===== config.mk =====
export PLATFORM = ihp-sg13g2
export DESIGN_NAME = elastic_pipe_reg
export DESIGN_NICKNAME = d
export VERILOG_FILES = /design/src/rtl/elastic_pipe_reg.sv
export SDC_FILE = /design/constraint.sdc
export NUM_CORES = 1
export LEC_CHECK = 0
export BUFFER_PORTS_ARGS = -buffer_cell sg13g2_buf_2
export CAP_MARGIN = 10
export CORE_MARGIN = 35
export CORE_UTILIZATION = 59
export DETAILED_ROUTE_END_ITERATION = 16
export PLACE_DENSITY = 0.87
export SYNTH_ARGS = -nofsm -noshare
export SYNTH_HDL_FRONTEND = slang
export SYNTH_SLANG_ARGS = --single-unit
export TNS_END_PERCENT = 1

===== constraint.sdc =====
create_clock -name clk -period 1.9 [get_ports clk]
set_clock_uncertainty 0.15 [all_clocks]
set_input_delay 0.19 -clock clk [delete_from_list [all_inputs] [get_ports clk]]
set_output_delay 0.19 -clock clk [all_outputs]
set_load 0.02 [all_outputs]

===== src/rtl/elastic_pipe_reg.sv =====
// Elastic pipeline register: a head entry plus one skid entry, valid/ready
// handshake on both sides, and in_ready taken only from registered state.
// A synchronous flush empties the stage and can optionally zero the stored
// payloads. A saturating stall counter reports how often the head was blocked.
module elastic_pipe_reg #(
  parameter int WIDTH         = 32,
  parameter int ZERO_ON_FLUSH = 1,
  parameter int STALL_CNT_W   = 16
) (
  input  logic                   clk,
  input  logic                   rst,
  input  logic                   flush,
  input  logic                   in_valid,
  output logic                   in_ready,
  input  logic [WIDTH-1:0]       in_data,
  output logic                   out_valid,
  input  logic                   out_ready,
  output logic [WIDTH-1:0]       out_data,
  output logic [1:0]             occupancy,
  output logic [STALL_CNT_W-1:0] stall_count
);

  localparam logic [STALL_CNT_W-1:0] STALL_MAX = '1;

  // Head entry (always the one presented downstream) and skid entry
  logic                   main_valid_reg, main_valid_next;
  logic [WIDTH-1:0]       main_data_reg,  main_data_next;
  logic                   skid_valid_reg, skid_valid_next;
  logic [WIDTH-1:0]       skid_data_reg,  skid_data_next;
  logic [STALL_CNT_W-1:0] stall_cnt_reg,  stall_cnt_next;

  logic accept;
  logic drain;
  logic stall;

  // in_ready depends only on the skid valid flop, so no ready path runs
  // combinationally from out_ready to in_ready.
  assign in_ready    = !skid_valid_reg;
  assign out_valid   = main_valid_reg;
  assign out_data    = main_data_reg;
  assign occupancy   = {1'b0, main_valid_reg} + {1'b0, skid_valid_reg};
  assign stall_count = stall_cnt_reg;

  assign accept = in_valid & in_ready;
  assign drain  = main_valid_reg & out_ready;
  assign stall  = main_valid_reg & !out_ready;

  // Next-state for the two entries; the valid pair encodes EMPTY/HALF/FULL
  always_comb begin
    main_valid_next = main_valid_reg;
    main_data_next  = main_data_reg;
    skid_valid_next = skid_valid_reg;
    skid_data_next  = skid_data_reg;

    if (flush) begin
      // Everything stored is dropped and the offered input is killed.
      main_valid_next = 1'b0;
      skid_valid_next = 1'b0;
      if (ZERO_ON_FLUSH != 0) begin
        main_data_next = '0;
        skid_data_next = '0;
      end
    end else if (!main_valid_reg) begin
      // EMPTY: the incoming word goes straight to the head.
      if (accept) begin
        main_valid_next = 1'b1;
        main_data_next  = in_data;
      end
    end else if (!skid_valid_reg) begin
      // HALF: replace head on pass-through, park in skid when blocked.
      if (accept && drain) begin
        main_data_next = in_data;
      end else if (accept) begin
        skid_valid_next = 1'b1;
        skid_data_next  = in_data;
      end else if (drain) begin
        main_valid_next = 1'b0;
      end
    end else begin
      // FULL: upstream is held off; skid moves up once the head leaves.
      if (drain) begin
        main_data_next  = skid_data_reg;
        skid_valid_next = 1'b0;
      end
    end
  end

  // Saturating count of cycles where the head waited on downstream
  always_comb begin
    stall_cnt_next = stall_cnt_reg;
    if (stall && (stall_cnt_reg != STALL_MAX)) begin
      stall_cnt_next = stall_cnt_reg + STALL_CNT_W'(1);
    end
  end

  // State registers; reset overrides flush and the handshake
  always_ff @(posedge clk) begin
    if (rst) begin
      main_valid_reg <= 1'b0;
      main_data_reg  <= '0;
      skid_valid_reg <= 1'b0;
      skid_data_reg  <= '0;
      stall_cnt_reg  <= '0;
    end else begin
      main_valid_reg <= main_valid_next;
      main_data_reg  <= main_data_next;
      skid_valid_reg <= skid_valid_next;
      skid_data_reg  <= skid_data_next;
      stall_cnt_reg  <= stall_cnt_next;
    end
  end

endmodule


* Word level (Yosys, flattened, before mapping) *
Index checks and enable logic that the tools add are counted.

operators by class
  bitwise logic cells = 5
  reductions and logical operators = 8
  eq/ne operators = 3
  multiplexer cells = 13
  $add $sub $neg = 2

operator list
  cell                                                                     count
  32-bit two-way mux                                                       5
  16-bit by 1-bit adder with 16-bit output, second input constant          1
  16-bit inequality test, second input constant                            1
  1-bit two-way mux                                                        8
  4-bit AND reduction                                                      1
  1-bit AND                                                                3
  3-bit by 1-bit inequality test with 1-bit output, second input constant  1
  3-bit by 2-bit inequality test with 1-bit output, second input constant  1
  3-bit AND reduction                                                      1
  1-bit by 1-bit adder with 2-bit output                                   1
  1-bit logical AND                                                        2
  1-bit logical NOT                                                        2
  1-bit inverter                                                           2
  2-bit nonzero test                                                       1
  2-bit OR reduction                                                       1

word-level totals
  output and inout bits = 52
  logic and storage cells = 36
  register bits after elaboration = 82

* Depth between registers and ports, before layout *
Gate-level depths: netlist of the first run.

  word-level depth = 6
  gate-level depth with buffers = 7

* Least setup slack after synthesis of the first run *
No wires, ideal clock.

  path type = reg2reg
  from = register main_valid_reg, in the netlist out_valid
  to = register stall_cnt_reg[9], in the netlist stall_count[9]
  arrival = 1,091 ps
  cell stages (with the launch flop) = 7
  path slack = 537 ps
  path through = dfrbpq_1 > nor2b_2 > buf_8 > nand4_1 > buf_4 > nor4_1 > mux2_1

on the way
  word-level cells in the longest chain between the ends = 2

RTL lines
  item                      RTL line  text
  start: declaration        26        logic main_valid_reg, main_valid_next;
  start signal: assignment  105       main_valid_reg <= main_valid_next;
  1-bit AND                 46        assign stall = main_valid_reg & !out_ready;
  1-bit logical AND         91        if (stall && (stall_cnt_reg != STALL_MAX)) begin
  end signal: assignment    109       stall_cnt_reg <= stall_cnt_next;
  end: declaration          30        logic [STALL_CNT_W-1:0] stall_cnt_reg, stall_cnt_next;

Every way passes these cells.
A chain may end at the register's enable or synchronous reset.

* Worst setup path in the final report of the first run *
  from = register main_valid_reg, in the netlist out_valid
  to = output occupancy[1]

on the way
  word-level cells in the longest chain between the ends = 1

RTL lines
  item                                    RTL line  text
  1-bit by 1-bit adder with 2-bit output  41        assign occupancy = {1'b0, main_valid_reg} + {1'b0, skid_valid_reg};
  end: declaration                        19        output logic [1:0] occupancy,

Every way passes these cells.

==> results of run 1 <==
## where the power goes
group | internal [mW] | switching (mW)
Clock | 0.658 | 0.472
Combinational | 0.124 | 0.151
Sequential | 2.38 | 0.0146
Total | 3.16 | 0.638
## cell type report
| cell class | instances | area [um^2] | share of cell area, % |
|---|---|---|---|
| Clock buffer | 17 | 392 | 4.01 |
| Clock inverter | 14 | 76.2 | 0.779 |
| Inverter | 6 | 32.7 | 0.334 |
| Multi-Input combinational cell | 311 | 2980 | 30.5 |
| Sequential cell | 82 | 4020 | 41.1 |
| Tie cell | 82 | 595 | 6.09 |
| Timing Repair Buffer | 165 | 1680 | 17.2 |
## metrics by stage
| step | util (%) | total power [mW] | cell area (um^2) | worst slack [ns] |
|---|---|---|---|---|
| finish | 83.3 | 3.80 | 9780 | 0.360 |
| global route | 83.3 | 3.90 | 9780 | 0.239 |
| CTS | 83.3 | 3.81 | 9780 | 0.319 |
| detailed placement | 74.6 | 2.64 | 8750 | 0.439 |
| global placement | 74.6 | 2.63 | 8750 | 0.487 |
| floorplan | - | 2.55 | 7900 | 0.537 |
## synth_stat cells
master    instances  share of area (%)
a221oi_1          3               0.60
nor2_1           76                7.5
nand3_1           6               0.74
dfrbpq_1         82                 55
buf_1            25                2.5
or2_1             2               0.25
nor2b_1           7               0.87
nand3b_1          1               0.17
nand2_1          70                7.0
nor3_1           44                5.5
nor4_2            2               0.60
nor2b_2           1               0.17
buf_4             2               0.40
nand4_1           3               0.45
o21ai_1           5               0.62
nand2b_1          2               0.25
or3_2             1               0.20
xor2_1            1               0.20
nor4_1            2               0.30
mux2_1           36                8.9
and3_1            2               0.35
or4_1             2               0.40
buf_2             4               0.50
inv_1             6               0.45
a21oi_1          41                5.1
tiehi             1              0.099
or3_1             1               0.17
and2_1            2               0.25
buf_8             1               0.32
nor3_2            1               0.22
## worst max path at each step
stage | endpoint | slack (ns) | start
floorplan | stall_count[9] | 0.54 | out_valid
global placement | stall_count[9] | 0.49 | stall_count[0]
detailed placement | skid_data_reg[8] | 0.44 | out_valid
CTS | occupancy[1] | 0.32 | out_valid
global route | occupancy[1] | 0.24 | out_valid
finish | occupancy[1] | 0.36 | out_valid
## critical path: stages, from the launching register on
cell,delay (ns)
dfrbpq_1,0.27
nand2_1,0.27
buf_1,0.18
inv_1,0.04
buf_2,0.10
## routing by layer
metal   wire (um)  vias to the layer above  share of wire [%]  global-route usage [%]
Metal1          -                     1913                  -                       -
Metal5          0                        -                  0                       0
Metal2       9760                     1714                 57                    18.8
Metal4        473                        0                2.8                       0
Metal3       6860                      111                 40                    10.1
## cells by family after synthesis
family	after synthesis	synth area share [%]
AND/OR/NAND/NOR	225	25.3
flip-flops	82	55.0
AO/OA/AOI/OAI	49	6.31
buffers and inverters	38	4.15
multiplexers	36	8.94
XOR/XNOR	1	0.199
other	1	0.0993
==> impl_metrics.toml, run 1 <==
[drt]
routedWlPerCell_um = 25.3
avgViaCountPerCell = 5.52
wl_um = 17100
antenna_left = 0
drt_iter0_markers = 198
drc = 0
num_vias = 3738
dr.pass1.iters = 4

[clock_tree]
worstSkewPairLatency_ns = 0.34
clock-root-buffer = "buf_4"
hold_buffers = 34
clkTransAtPathRegs_ns = 0.04
cts-resized-gates = 0
cts_tree = "done"
clock_sinks = 82
ctsLongestPathBuffers = 2
cts_inserted_buffers = 17
postCtsSetupBuffers = 0
htreeDepth = 4

[layout]
fill_cells = 456
final_cells = 677
final_common_cell = "buf_2"
final_nets = 702
num_antenna_cells = 0
area_delta_synth_final_pct = 33.8
drive_above_1_share_pct = 16.5
final_cell_mix = "buf_2 (89), dfrbpq_1 (82), tiehi (82), nor2_1 (76), nand2_1 (70)"

[hold_path]
hp-start = "flush"
holdPathStages = 3
hp-class = "input port to flop"
holdPathEnd = "skid_data_reg[2]"

[worst_setup_path]
reg2reg_to = "out_data[23]"
crit_fanout = 8
end_kind = "output port"
rr_worst_depth = 6
reg2reg_slack_ns = 0.42
required_ns = 1.56
cp.arrival_ns = 1.20
path_class = "flop to output port"
r2r-start = "out_valid"
cp-start-kind = "flop"

[synth]
syn_avg_cell_area_um2 = 16.9
syn-cell-area_um2 = 7310
synthDistinctLibCells = 30
ys_ff_latch = 82
synthCells = 432
synth-seq-area-share_pct = 55.0
yosys_warnings = 1

[floorplanning]
dieArea_um2 = 32900
die_w_um = 181
num_tap_cells = 0
io_pins = 89
fp-row-count = 28
initial_utilization_pct = 62.3
coreArea_um2 = 11700
die_h_um = 181

[sta]
slew-limit-headroom_pct = 87.1
setup_viol = 0
whs_ns = 0.0135
rsz0062_at_grt = "no"
max_freq_mhz = 649
hold_viol = 0
drv_fanout = 1
slew_violations = 0
fin_crit_ns = 1.54
tns_ns = 0
period_share_pct = 81.0
worst_pin_slew_ns = 0.325

[pwr]
power_density_nw_per_um2 = 388
peakVddDrop_mv = 4.05
p_leak_nw = 189

[global_routing]
grt_max_degree = 17
grt.total_usage_pct = 6.98
antenna_found_initial = 0
grt_pass1_vias = 3743
grt_pass1_wl_um = 26400
overflow = 0

[place]
dp_cells = 612
dp_hpwl_um = 13100
place_congestion = 0.529
port_buffers = 88

[job]
cap_violations = 0

[run_status]
status = "finished with violations"
violations = "fanout limit"
No activity file was read; power rests on OpenSTA's default activity.
==> run 2: changes to the inputs <==
--- a/config.mk
+++ b/config.mk
@@ -8,9 +8,9 @@
 export BUFFER_PORTS_ARGS = -buffer_cell sg13g2_buf_2
 export CAP_MARGIN = 10
 export CORE_MARGIN = 35
-export CORE_UTILIZATION = 59
+export CORE_UTILIZATION = 50
 export DETAILED_ROUTE_END_ITERATION = 16
-export PLACE_DENSITY = 0.87
+export PLACE_DENSITY = 0.78
 export SYNTH_ARGS = -nofsm -noshare
 export SYNTH_HDL_FRONTEND = slang
 export SYNTH_SLANG_ARGS = --single-unit
==> constraint.sdc (replaced) <==
create_clock -name clk -period 1.3 [get_ports clk]
set_clock_uncertainty 0.15 [all_clocks]
set_input_delay 0.13 -clock clk [delete_from_list [all_inputs] [get_ports clk]]
set_output_delay 0.13 -clock clk [all_outputs]
set_load 0.02 [all_outputs]
==> run 2 against run 1 <==
Compared with the run above:
- the flow still finishes with violations (fanout limit)
- register-to-register slack got worse by 0.40 ns
- critical path depth grew 2
- largest power group unchanged
- sequential cell count unchanged
- highest routed layer unchanged
==> impl_metrics.toml, run 2 (synthesis results as in run 1) <==
[place]
dp_hpwl_um = 12600
port_buffers = 88
place_congestion = 0.513

[layout]
drive_above_1_share_pct = 21.8
final_cell_mix = "buf_2 (104), tiehi (82), dfrbpq_1 (77), nor2_1 (76), nand2_1 (70)"
final_common_cell = "buf_2"
final_nets = 721
area_delta_synth_final_pct = 39.2
num_antenna_cells = 0
fill_cells = 653

[worst_setup_path]
path_class = "flop to flop"
cp.arrival_ns = 1.34
end_kind = "flop"
path_cells = "nor2b_2 -> nand4_1 -> buf_4 -> buf_1 -> o21ai_1 -> a21oi_1"
worst_path_dominant_cell_family = "simple AND/OR/NAND/NOR gates"
cp-start-kind = "flop"
cpMaxStageDelayCell = "dfrbpq_2"
max_stage_delay_ns = 0.20
required_ns = 1.36
crit_buf_inv = 2
crit_fanout = 7

[clock_tree]
ctsLongestPathBuffers = 2
worstSkewPairLatency_ns = 0.33
clkTransAtPathRegs_ns = 0.04
clock_sinks = 82
cts_inserted_buffers = 17
clock-root-buffer = "buf_4"
cts_tree = "done"
htreeDepth = 4

[sta]
slew-limit-headroom_pct = 90.5
tns_ns = 0
rsz0062_at_grt = "yes"
fin_crit_ns = 1.28
setup_viol = 0
drv_fanout = 1
hold_viol = 0
slew_violations = 0
max_freq_mhz = 782
worst_pin_slew_ns = 0.239
whs_ns = 0.0526
period_share_pct = 98.4

[floorplanning]
io_pins = 89
initial_utilization_pct = 51.8
die_h_um = 191
die_w_um = 191
coreArea_um2 = 14100
dieArea_um2 = 36400
num_tap_cells = 0
fp-row-count = 31

[drt]
routedWlPerCell_um = 23.6
antenna_left = 0
num_vias = 3598
route.metal4.wl_um = 271
dr.pass1.iters = 4
avgViaCountPerCell = 5.16
drc = 0
drt_iter0_markers = 134
highest_layer = "Metal4"
wl_um = 16500
detail_route.wirelength.metal2_um = 9340
metal3_length_um = 6850

[global_routing]
grt_pass1_vias = 3716
antenna_found_initial = 0
grt_pass1_wl_um = 24900
grt.total_usage_pct = 5.94
overflow = 0
grt_max_degree = 17

[pwr]
power_switching_mw = 0.921
combPwrFrac_pct = 7.5
power_density_nw_per_um2 = 547
p_leak_nw = 311
p_int_mw = 4.65
peakVddDrop_mv = 11.3
power.share.clock_pct = 29.7
swShare_pct = 16.5
pwr-share-seq_pct = 62.8

[job]
cap_violations = 0

[run_status]
status = "finished with violations"
violations = "fanout limit"

[hold_path]
hp-class = "input port to flop"
run 2: final timing paths:
kind                     startpoint           endpoint  slack (ns)  cells past startpoint
setup reg to reg          out_valid     stall_count[5]        0.02                      6
hold reg to reg   skid_data_reg[14]  skid_data_reg[14]        0.15                      2
setup / recovery          out_valid     stall_count[5]        0.02                      6
hold / removal             in_valid  skid_data_reg[20]        0.05                      4
run 2: through the flow:
step	total power [mW]	setup slack, ns	cell area [um^2]	cells	utilization, %
final	5.57	0.0213	10200	697	72.1
after global routing	5.73	-0.0620	10200	697	72.1
after floorplan	3.72	0.00726	7900	513	-
after global placement	3.86	0.0485	8960	626	63.5
after detailed placement	3.87	-0.0500	8960	626	63.5
after CTS	5.58	0.0136	10100	694	71.2
run 2: worst register-to-register path: cells and delay by family, from the launching register on:
family / cells / stage delay (ns)
AND/OR/NAND/NOR: 2 / 0.36
buffers and inverters: 2 / 0.24
flip-flops: 1 / 0.20
AO/OA/AOI/OAI: 2 / 0.20
run 2: cell type report:
type | instances | area (um^2) | area share, %
clock inverters | 14 | 76.2 | 0.749
clock buffers | 18 | 399 | 3.92
tie cells | 82 | 595 | 5.85
flip-flops and latches | 82 | 4030 | 39.6
multi-input cells | 311 | 3040 | 29.8
repair buffers | 184 | 2010 | 19.7
inverters | 6 | 32.7 | 0.321
run 2: metal layers:
| metal | track usage (%) | vias up |
|---|---|---|
| Metal2 | 15.2 | 1593 |
| Metal5 | 0 | - |
| Metal3 | 9.13 | 58 |
| Metal1 | - | 1947 |
| Metal4 | 0.107 | 0 |
run 2: power groups by stage:
stage	registers, mW	logic (mW)	clock network, mW
after floorplan	3.56	0.164	0
final	3.50	0.418	1.66
after detailed placement	3.53	0.340	0
after CTS	3.49	0.409	1.68
after global routing	3.50	0.460	1.77
after global placement	3.53	0.333	0
run 2: timing repair:
item / in CTS / in global routing
pin swaps: 0 / 10
setup buffers: 0 / 3
endpoints found under the hold margin: 72 / 0
endpoints found under the setup margin: 7 / 61
hold buffers: 36 / 0
gates resized for setup: 7 / 22
